File: config.mk
export PLATFORM = asap7
export DESIGN_NAME = box_plotter
export DESIGN_NICKNAME = d
export VERILOG_FILES = /design/src/rtl/draw_pkg.sv /design/src/rtl/box_req_fifo.sv /design/src/rtl/box_plotter.sv
export SDC_FILE = /design/constraint.sdc
export NUM_CORES = 1
export LEC_CHECK = 0
export BUFFER_PORTS_ARGS = -buffer_cell BUFx2_ASAP7_75t_R
export CORE_MARGIN = 1
export CORE_UTILIZATION = 65
export CORNER = TC
export DETAILED_ROUTE_END_ITERATION = 6
export PLACE_DENSITY = 0.88
export SLEW_MARGIN = 25
export SYNTH_ARGS = -nofsm -noshare
export SYNTH_HDL_FRONTEND = slang
export SYNTH_SLANG_ARGS = --single-unit
File: constraint.sdc
# times in ps, capacitances in fF
create_clock -name clk -period 1210 [get_ports clk]
set_input_delay 242 -clock clk [delete_from_list [all_inputs] [get_ports clk]]
set_output_delay 242 -clock clk [all_outputs]
set_load 3 [all_outputs]
File: src/rtl/draw_pkg.sv
// Shared types and constants for the box plotting path.
package draw_pkg;

    localparam int unsigned SCREEN_W = 160;
    localparam int unsigned SCREEN_H = 120;
    localparam int unsigned X_W      = 8;
    localparam int unsigned Y_W      = 7;
    localparam int unsigned COL_W    = 3;

    localparam logic [COL_W-1:0] WHITE = 3'b111;
    localparam logic [COL_W-1:0] BLACK = 3'b000;

    typedef enum logic {
        IDLE,
        DRAW
    } plot_state_t;

    typedef struct packed {
        logic [X_W-1:0]   x;
        logic [Y_W-1:0]   y;
        logic [COL_W-1:0] colour;
    } box_req_t;

endpackage

File: src/rtl/box_req_fifo.sv
// Synchronous request FIFO holding box origins; DEPTH must be a power of 2.
module box_req_fifo
    import draw_pkg::*;
#(
    parameter int unsigned DEPTH = 16
) (
    input  logic                     clk,
    input  logic                     resetn,
    input  logic                     push,
    input  logic                     pop,
    input  box_req_t                 wdata,
    output box_req_t                 rdata,
    output logic                     full,
    output logic                     empty,
    output logic [$clog2(DEPTH):0]   count
);

    localparam int unsigned AW = $clog2(DEPTH);

    box_req_t        mem [DEPTH];
    logic [AW-1:0]   wr_ptr;
    logic [AW-1:0]   rd_ptr;
    logic            do_push;
    logic            do_pop;

    assign full    = (count == (AW+1)'(DEPTH));
    assign empty   = (count == '0);
    assign do_push = push && !full;
    assign do_pop  = pop && !empty;
    assign rdata   = mem[rd_ptr];

    always_ff @(posedge clk) begin
        if (do_push) begin
            mem[wr_ptr] <= wdata;
        end
    end

    always_ff @(posedge clk or negedge resetn) begin
        if (!resetn) begin
            wr_ptr <= '0;
            rd_ptr <= '0;
            count  <= '0;
        end else begin
            if (do_push) begin
                wr_ptr <= wr_ptr + 1'b1;
            end
            if (do_pop) begin
                rd_ptr <= rd_ptr + 1'b1;
            end
            if (do_push && !do_pop) begin
                count <= count + 1'b1;
            end else if (do_pop && !do_push) begin
                count <= count - 1'b1;
            end
        end
    end

endmodule

File: src/rtl/box_plotter.sv
// Rasterises queued box requests into single-pixel VGA writes, row-major.
// Optional macro BOX_BORDER_EN draws a black outline around each box.
module box_plotter
    import draw_pkg::*;
#(
    parameter int unsigned BOX_W    = 4,
    parameter int unsigned BOX_H    = 4,
    parameter int unsigned DEPTH    = 16,
    parameter int unsigned SCREEN_W = draw_pkg::SCREEN_W,
    parameter int unsigned SCREEN_H = draw_pkg::SCREEN_H
) (
    input  logic             clk,
    input  logic             resetn,
    input  logic             in_valid,
    output logic             in_ready,
    input  logic [X_W-1:0]   in_x,
    input  logic [Y_W-1:0]   in_y,
    input  logic [COL_W-1:0] in_colour,
    output logic [X_W-1:0]   vga_x,
    output logic [Y_W-1:0]   vga_y,
    output logic [COL_W-1:0] vga_colour,
    output logic             plot,
    output logic             busy,
    output logic             done
);

    localparam logic [3:0] CX_LAST = 4'(BOX_W - 1);
    localparam logic [3:0] CY_LAST = 4'(BOX_H - 1);

    plot_state_t             state;
    plot_state_t             state_nx;
    logic [3:0]              cx;
    logic [3:0]              cy;
    logic [X_W-1:0]          base_x;
    logic [Y_W-1:0]          base_y;
    logic [COL_W-1:0]        colour_q;

    box_req_t                fifo_wdata;
    box_req_t                fifo_rdata;
    logic                    fifo_push;
    logic                    fifo_pop;
    logic                    fifo_full;
    logic                    fifo_empty;
    logic [$clog2(DEPTH):0]  fifo_count;

    logic                    last_pixel;
    logic                    edge_pixel;
    logic [8:0]              px;
    logic [7:0]              py;

    assign in_ready   = !fifo_full;
    assign fifo_push  = in_valid && in_ready;
    assign fifo_wdata = '{x: in_x, y: in_y, colour: in_colour};
    assign busy       = (state == DRAW) || (fifo_count != '0);

    box_req_fifo #(
        .DEPTH (DEPTH)
    ) u_fifo (
        .clk    (clk),
        .resetn (resetn),
        .push   (fifo_push),
        .pop    (fifo_pop),
        .wdata  (fifo_wdata),
        .rdata  (fifo_rdata),
        .full   (fifo_full),
        .empty  (fifo_empty),
        .count  (fifo_count)
    );

    always_ff @(posedge clk or negedge resetn) begin
        if (!resetn) begin
            state <= IDLE;
        end else begin
            state <= state_nx;
        end
    end

    always_comb begin
        state_nx   = state;
        fifo_pop   = 1'b0;
        last_pixel = 1'b0;
        edge_pixel = (cx == '0) || (cx == CX_LAST) || (cy == '0) || (cy == CY_LAST);
        px         = {1'b0, base_x} + {5'b0, cx};
        py         = {1'b0, base_y} + {4'b0, cy};
        plot       = 1'b0;
        done       = 1'b0;
        vga_x      = '0;
        vga_y      = '0;
        vga_colour = '0;

        unique case (state)
            IDLE: begin
                if (!fifo_empty) begin
                    fifo_pop = 1'b1;
                    state_nx = DRAW;
                end
            end
            DRAW: begin
                // Clipped pixels still take their cycle; only the write strobe is suppressed.
                plot  = (px < 9'(SCREEN_W)) && (py < 8'(SCREEN_H));
                vga_x = px[X_W-1:0];
                vga_y = py[Y_W-1:0];
`ifdef BOX_BORDER_EN
                vga_colour = edge_pixel ? BLACK : colour_q;
`else
                vga_colour = colour_q;
`endif
                if ((cx == CX_LAST) && (cy == CY_LAST)) begin
                    last_pixel = 1'b1;
                    done       = 1'b1;
                    if (!fifo_empty) begin
                        fifo_pop = 1'b1;
                    end else begin
                        state_nx = IDLE;
                    end
                end
            end
            default: state_nx = IDLE;
        endcase
    end

    always_ff @(posedge clk or negedge resetn) begin
        if (!resetn) begin
            cx       <= '0;
            cy       <= '0;
            base_x   <= '0;
            base_y   <= '0;
            colour_q <= '0;
        end else if (fifo_pop) begin
            cx       <= '0;
            cy       <= '0;
            base_x   <= fifo_rdata.x;
            base_y   <= fifo_rdata.y;
            colour_q <= fifo_rdata.colour;
        end else if (state == DRAW) begin
            if (last_pixel) begin
                cx <= '0;
                cy <= '0;
            end else if (cx == CX_LAST) begin
                cx <= '0;
                cy <= cy + 1'b1;
            end else begin
                cx <= cx + 1'b1;
            end
        end
    end

endmodule

## Yosys cells after proc, flatten, opt, wreduce, memory -nomap -nowiden

Memories as Yosys holds them, arrays and structs flattened. A register that Yosys moved wholly into a read port is not among the register bits.
Index checks and enable logic that the tools add are counted.

- Register bits after elaboration: 22
- Latch bits: 0
- RAM bits: 288
- Bits in read-only memories: 0
- Output and inout port bits: 22
- Word-level logic and storage cells: 63
- Memories kept: 1

Memory list:

| name | depth | width | read ports | clocked after memory_dff | write ports | line | RTL |
|---|---|---|---|---|---|---|---|
| u_fifo.mem | 16 | 18 | 1 | 1 | 1 | box_req_fifo.sv:20 | `box_req_t mem [DEPTH];` |

- Add/subtract/negate cells: 8
- Multiply operators: 0
- Div/mod/pow operators: 0
- $lt $le $gt $ge: 2
- Eq/ne operators: 3
- Shifts and indexed selects: 0
- Muxes and demuxes: 23
- Bitwise gates (word level): 1
- Reductions and logical operators: 19

Operators with widths:

| cell | number |
|---|---|
| $mux 4 | 8 |
| $add 4x1->4 const B | 4 |
| $mux 5 | 2 |
| $add 8x4->9 | 1 |
| $lt 9x8->1 const B | 1 |
| $add 7x4->8 | 1 |
| $eq 4x2->1 const B | 2 |
| $lt 8x7->1 const B | 1 |
| $mux 1 | 8 |
| $mux 8 | 1 |
| $logic_and 1x1->1 | 7 |
| $mux 7 | 1 |
| $add 5x1->5 const B | 1 |
| $eq 5x5->1 const B | 1 |
| $logic_not 1->1 | 5 |
| $logic_not 5->1 | 1 |
| $reduce_bool 5->1 | 1 |
| $sub 5x1->5 const B | 1 |
| $pmux 1 s2 | 2 |
| $reduce_bool 2->1 | 2 |
| $mux 3 | 1 |
| $reduce_bool 3->1 | 1 |
| $reduce_and 2->1 | 1 |
| $logic_or 1x1->1 | 1 |
| $not 1->1 | 1 |

## Depth between registers and ports, before layout

Gate-level depths: netlist (run 1).

- Depth after elaboration: 8
- Mapped depth: 11

## By module

Synthesis (run 1) repeated with hierarchy kept, for this count alone.

- Cells, all modules: 1820
- Area, all modules: 236.313 um2

Modules (own cells, without submodules):

| module | times used | cells each | area each (um2) | sequential area each (um2) |
|---|---|---|---|---|
| box_req_fifo | 1 | 1635 | 209.937 | 88.909 |
| box_plotter | 1 | 185 | 26.375 | 10.235 |

## Worst setup path after synthesis (run 1)

OpenSTA, ideal clock, no wires.

- Path type: register to output
- Start: reg cy[0]
- End: out plot
- Arrival: 333.2 ps
- Slack: 634.8 ps
- Stages on the path, launching flop included: 10
- Cell sequence: DFFASRHQNx1 BUFx2 NOR2x1 FAx1 FAx1 XOR2x2 XNOR2x2 OA21x2 OR3x1 OA211x2

- Cells in the longest elaborated chain, start to end: 4

Ends and longest elaborated chain:

| item | line | RTL |
|---|---|---|
| from (decl) | box_plotter.sv:33 | `logic [3:0] cy;` |
| from (signal assigned) | box_plotter.sv:141 | `cy <= cy + 1'b1;` |
| $add 7x4->8 | box_plotter.sv:84 | `py = {1'b0, base_y} + {4'b0, cy};` |
| $lt 8x7->1 | box_plotter.sv:100 | `plot = (px < 9'(SCREEN_W)) && (py < 8'(SCREEN_H));` |
| $logic_and 1x1->1 | box_plotter.sv:100 |  |
| $mux 1 | box_plotter.sv:91 | `unique case (state)` |
| to (decl) | box_plotter.sv:22 | `output logic plot,` |

No other way between the ends.

## Worst setup path after layout (run 1)

Same ends and word-level chain as after synthesis.

==> flow_summary.yaml, run 1 <==
clocking:
  clk_latency_ps: 96
  h-tree-depth: 2
  cts_resized: 0
  root_buffer: "BUFx4"
  numCtsBuffers: 38
  cts.path.max_buffers: 3
  clock-sinks: 328
  cts.clk_slew.worst_paths_ps: 15
  postCtsSetupRepairBufs: 0
  ctsHoldBuffers: 0
  cts_tree: "built"
place:
  routabilityCongestion: 0.578
  dp_hpwl_um: 2400
  port_buffers: 42
  placed_area_um2: 218
synthesis:
  synth_area_per_cell_um2: 0.136
  synth_seq_area_share: 0.447
  yosys_warnings: 1
  synth_top_area_frac: 0.379
  yosysTopAreaCell: "DFFHQNx1"
  async_reset_ff_frac: 0.122
  yosys-top-cells-area: "DFFHQNx1, AO21x1, NOR2x1"
  syn_area_um2: 222
  ys_ff_latch: 328
  synthCells: 1632
  synth_flop_cell: "DFFHQNx1"
  ys_types: 35
setup_path:
  crit_type: "reg -> out"
  max_stage_delay_ps: 83
  timing.critical_path.mode_cell: "FAx1"
  r2r_slack_ps: 738
  critPathCaptureType: "output port"
  cp.required_ps: 968
  cp-startpoint: "cy[0]$_DFFE_PN0P_"
  cp.arrival_ps: 470
  crit_chain: "NOR2x1 -> FAx1 -> FAx1 -> XOR2x2 -> XNOR2x2 -> OA21x2 -> OR3x1 -> OA211x2 -> BUFx2"
  regToRegStartpoint: "u_fifo.rd_ptr[0]$_DFFE_PN0P_"
  crit_path_start_kind: "flip-flop"
  path_max_fanout: 7
  slowest_stage: "DFFASRHQNx1"
die:
  die_y_um: 20.5
  fp.dieW_um: 20.5
  start_util: 0.655
  row_count: 68
  io_pins: 43
  core_area_um2: 338
  dieArea_um2: 419
final_layout:
  nets: 1649
  design_area_um2: 226
  final_cell_mix: "AO21x1, NOR2x1, DFFHQNx1"
  syn_to_final_growth_pct: 2.01
  drive_gt1_frac: 0.240
  final_common_cell: "AO21x1"
  diodes: 0
route:
  wl_um: 4280
  vias: 14400
  drtIter0Drc: 427
  drtAntennaViolNets: 0
  firstDrtPassIters: 4
  route.detailed.drc: 0
  routedWlPerCell_um: 2.40
  vias_per_cell: 8.07
global_routing:
  grt_max_degree: 106
  grt_remaining_overflow: 0
  grt_pass1_wl_um: 6580
  grt_pass1_vias: 12800
  track_usage: 0.123
timing:
  drv_slew: 0
  fin_tns_setup_ps: 0
  hold_slack_ps: 58.9
  hold_viol: 0
  fin_crit_sh: 0.589
  period_minus_slack_ps: 712
  skew_ps: 7.32
  setup_viol: 0
  rsz0062_at_grt: "false"
  slew_headroom: 0.266
  fmax_ghz: 1.40
  tightestPinTransition_ps: 235
min_path:
  hp-start: "base_y[1]$_DFFE_PN0P_"
  hold_path_class: "reg -> reg"
run:
  max_cap_viol_count: 0
power_and_ir_drop:
  power.leakage_nw: 173
  vdd_ir_drop_max_uv: 2160
  p_per_area_nw_per_um2: 7720
run_status:
  status: "completed"
## worst paths after layout
path / endpoint / depth (start not counted)
min reg2reg: base_y[1]$_DFFE_PN0P_ / 1
min: base_y[1]$_DFFE_PN0P_ / 1
max in group asynchronous: colour_q[0]$_DFFE_PN0P_ / 1
max: plot / 9
max reg2reg: base_x[3]$_DFFE_PN0P_ / 7
min in group asynchronous: u_fifo.count[1]$_DFFE_PN0P_ / 1
## state kept, by name, indices dropped and copies added (netlist names)
| signal | count |
|---|---|
| u_fifo.mem | 288 |
| base_y | 7 |
| base_x | 8 |
| u_fifo.rd_ptr | 4 |
| cx | 4 |
| state | 1 |
| u_fifo.count | 5 |
| u_fifo.wr_ptr | 4 |
| cy | 4 |
| colour_q | 3 |
## metrics by stage
stage	std cells	total power (W)	utilization	setup WS [ps]
3_5_place_dp	1719	0.00151	0.643	601
6_report	1783	0.00175	0.669	498
3_3_place_gp	1719	0.00150	0.643	604
2_1_floorplan	1671	0.00145	-	635
4_1_cts	1783	0.00174	0.669	498
5_1_grt	1783	0.00180	0.669	484
## worst max-delay path: cells and delay by family, from the launching register on
kind | cells | cell delay, ps
xor gates and xnor gates | 2 | 79
AOI/OAI and AO/OA | 2 | 59
and+or+nand+nor | 2 | 52
buffers and inverters | 1 | 26
DFF | 1 | 83
adders and majority gates | 2 | 74
## logic make-up after synthesis
group | Yosys count | synth area share
AOI/OAI and AO/OA | 538 | 0.235
other | 1 | 0.000197
and+or+nand+nor | 561 | 0.224
xor gates and xnor gates | 23 | 0.0166
buffers and inverters | 172 | 0.0696
adders and majority gates | 9 | 0.00698
DFF | 328 | 0.447
## power by group
| group | internal [W] | switching (W) |
|---|---|---|
| clock | 0.000124 | 0.000108 |
| sequential | 0.000627 | 0.000130 |
| combinational | 0.000439 | 0.000318 |
| total | 0.00119 | 0.000555 |
## layout make-up
type / count / area (µm²)
Multi-Input combinational cell: 1131 / 107
Tie cell: 40 / 1.75
Timing Repair Buffer: 59 / 4.61
Inverter: 25 / 1.12
Clock buffer: 61 / 8.31
Sequential cell: 328 / 99.1
Tap cell: 136 / 3.97
Clock inverter: 3 / 0.160
Fill cell: 1645 / 112
## synthesized netlist by cell type (25+ instances only)
cell / count
DFFASRHQNx1: 40
AND3x1: 28
AO21x1: 385
AND2x2: 130
INVx1: 25
DFFHQNx1: 288
OA211x2: 43
NOR2x1: 307
OR2x2: 39
BUFx2: 85
AO22x1: 46
## routing by layer
metal  wire length (µm)  GRT usage
M4                  595     0.0260
M5                   90     0.0205
M6                    0          0
M2                 1460      0.289
M7                    0          0
M3                 2130      0.260
Note: power is estimated with default switching activity, not from simulation.
==> run 2: changes to the inputs <==
--- a/config.mk
+++ b/config.mk
@@ -7,10 +7,10 @@
 export LEC_CHECK = 0
 export BUFFER_PORTS_ARGS = -buffer_cell BUFx2_ASAP7_75t_R
 export CORE_MARGIN = 1
-export CORE_UTILIZATION = 65
+export CORE_UTILIZATION = 62
 export CORNER = TC
 export DETAILED_ROUTE_END_ITERATION = 6
-export PLACE_DENSITY = 0.88
+export PLACE_DENSITY = 0.84
 export SLEW_MARGIN = 25
 export SYNTH_ARGS = -nofsm -noshare
 export SYNTH_HDL_FRONTEND = slang
==> constraint.sdc (replaced) <==
# times in ps, capacitances in fF
create_clock -name clk -period 690 [get_ports clk]
set_input_delay 138 -clock clk [delete_from_list [all_inputs] [get_ports clk]]
set_output_delay 138 -clock clk [all_outputs]
set_load 3 [all_outputs]
==> run 2 against run 1 <==
Count of clock-buffer cells in the layout increased by 5. Power up 78%. First-iteration DRC count fell by 24%. Sequential power increased by 76%. Critical endpoint unchanged. Flip-flop and latch count unchanged. Via count is 1.7% lower. Clock power up 91%. Non-clock buffer count grew 3. Largest power group unchanged. Combinational power up 77%. Highest routed layer unchanged. Critical path depth unchanged. Final cell count is 0.50% higher.
==> flow_summary.yaml, run 2 (same netlist as run 1, synthesis figures left out) <==
route:
  vias: 14200
  firstDrtPassIters: 4
  wl_um: 4320
  vias_per_cell: 7.90
  drtIter0Drc: 326
  drtAntennaViolNets: 0
  route.detailed.drc: 0
  routedWlPerCell_um: 2.41
run_status:
  status: "completed"
final_layout:
  drive_gt1_frac: 0.244
  final_cell_mix: "AO21x1, NOR2x1, DFFHQNx1"
  regMostFlops: "u_fifo.mem"
  nets: 1653
  fin_util: 0.649
  diodes: 0
  syn_to_final_growth_pct: 2.91
  top_regs: "u_fifo.mem x288, base_x x8, base_y x7"
  largest_reg_flops: 288
  final_common_cell: "AO21x1"
clocking:
  clk_latency_ps: 97
  cts.clk_slew.worst_paths_ps: 16
  numCtsBuffers: 39
  clock-sinks: 328
  ctsHoldBuffers: 0
  root_buffer: "BUFx4"
  cts.path.max_buffers: 3
  cts_resized: 0
  h-tree-depth: 2
  cts_tree: "built"
  postCtsSetupRepairBufs: 0
timing:
  hold_viol: 0
  period_minus_slack_ps: 604
  tightestPinTransition_ps: 231
  setup_slack_ps: 85.6
  drv_slew: 0
  fin_tns_setup_ps: 0
  fmax_ghz: 1.65
  skew_ps: 6.88
  rsz0062_at_grt: "false"
  slew_headroom: 0.279
  fin_crit_sh: 0.876
  setup_viol: 0
place:
  routabilityCongestion: 0.557
  dp_hpwl_um: 2520
  place_ws_ps: 186
  port_buffers: 42
die:
  io_pins: 43
  start_util: 0.631
  fp.dieW_um: 20.9
  row_count: 69
  die_y_um: 20.9
  core_area_um2: 351
  dieArea_um2: 437
setup_path:
  cp.required_ps: 552
  critPathCaptureType: "output port"
  timing.critical_path.mode_cell: "FAx1"
  path_delay_family: "flip-flops"
  max_stage_delay_ps: 84
  slowest_stage: "DFFASRHQNx1"
  path_max_fanout: 7
  crit_chain: "NOR2x1 -> FAx1 -> FAx1 -> XOR2x2 -> XNOR2x2 -> OA21x2 -> OR3x1 -> OA211x2 -> BUFx2"
  critical_path_buf_inv_count: 1
  cp.arrival_ps: 466
  crit_path_start_kind: "flip-flop"
  crit_type: "reg -> out"
run:
  max_cap_viol_count: 0
power_and_ir_drop:
  p_sw_frac: 0.316
  intPower_w: 0.00213
  power_frac_comb: 0.432
  p_switching_w: 0.000983
  p_per_area_nw_per_um2: 13600
  power.leakage_nw: 176
  p_clk_frac: 0.142
  sequentialPowerShare: 0.426
  vdd_ir_drop_max_uv: 4370
global_routing:
  grt_remaining_overflow: 0
  track_usage: 0.119
  grt_pass1_vias: 12600
  grt_pass1_wl_um: 6690
  grt_max_degree: 147
min_path:
  hold_path_class: "reg -> reg"
-- run 2: worst register-to-register path, stage delays in order (launching register included) --
cell         delay, ps
DFFASRHQNx1         72
BUFx6f              29
BUFx24              28
BUFx24              75
AND2x2              72
AO21x1              22
AO22x1              27
OR4x1               41
OA211x2             46
AOI21x1             17
-- run 2: area by class of cell --
cell class	count	area (µm²)
Clock buffer	66	9.30
Clock inverter	2	0.146
Fill cell	1662	123
Inverter	25	1.12
Multi-Input combinational cell	1131	107
Sequential cell	328	99.1
Tap cell	138	4.02
Tie cell	40	1.75
Timing Repair Buffer	62	5.57
-- run 2: stage by stage --
step	hold slack [ps]	area [µm²]	total power, W	std cells
floorplan	56.0	223	0.00255	1671
global placement	58.1	218	0.00264	1722
detailed placement	59.3	218	0.00266	1722
CTS	59.0	227	0.00309	1790
global route	62.0	228	0.00320	1792
finish	59.7	228	0.00311	1792
-- run 2: power by group through the flow --
stage | combinational, W | sequential (W) | clock [W]
after global routing | 0.00140 | 0.00134 | 0.000461
after global placement | 0.00130 | 0.00134 | 0
after floorplan | 0.00124 | 0.00131 | 0
after CTS | 0.00132 | 0.00133 | 0.000442
after detailed placement | 0.00132 | 0.00134 | 0
final | 0.00134 | 0.00133 | 0.000442
-- run 2: path summary, 6_finish.rpt --
path | startpoint | endpoint | slack (ps) | cells after the start
setup / recovery | cy[0]$_DFFE_PN0P_ | plot | 86 | 9
hold / removal | colour_q[2]$_DFFE_PN0P_ | colour_q[2]$_DFFE_PN0P_ | 60 | 1
setup reg to reg | u_fifo.rd_ptr[0]$_DFFE_PN0P_ | base_x[3]$_DFFE_PN0P_ | 238 | 9
hold reg to reg | colour_q[2]$_DFFE_PN0P_ | colour_q[2]$_DFFE_PN0P_ | 60 | 1
max in group asynchronous | resetn | base_x[6]$_DFFE_PN0P_ | 576 | 1
min in group asynchronous | resetn | cy[2]$_DFFE_PN0P_ | 74 | 1
-- run 2: per-layer routing --
metal,routed length (µm),global-route usage,vias to the layer above
M1,-,-,5453
M2,1530,0.273,7745
M3,2220,0.258,868
M4,501,0.0270,87
M5,71,0.0163,0
M6,0,0,0
M7,0,0,-
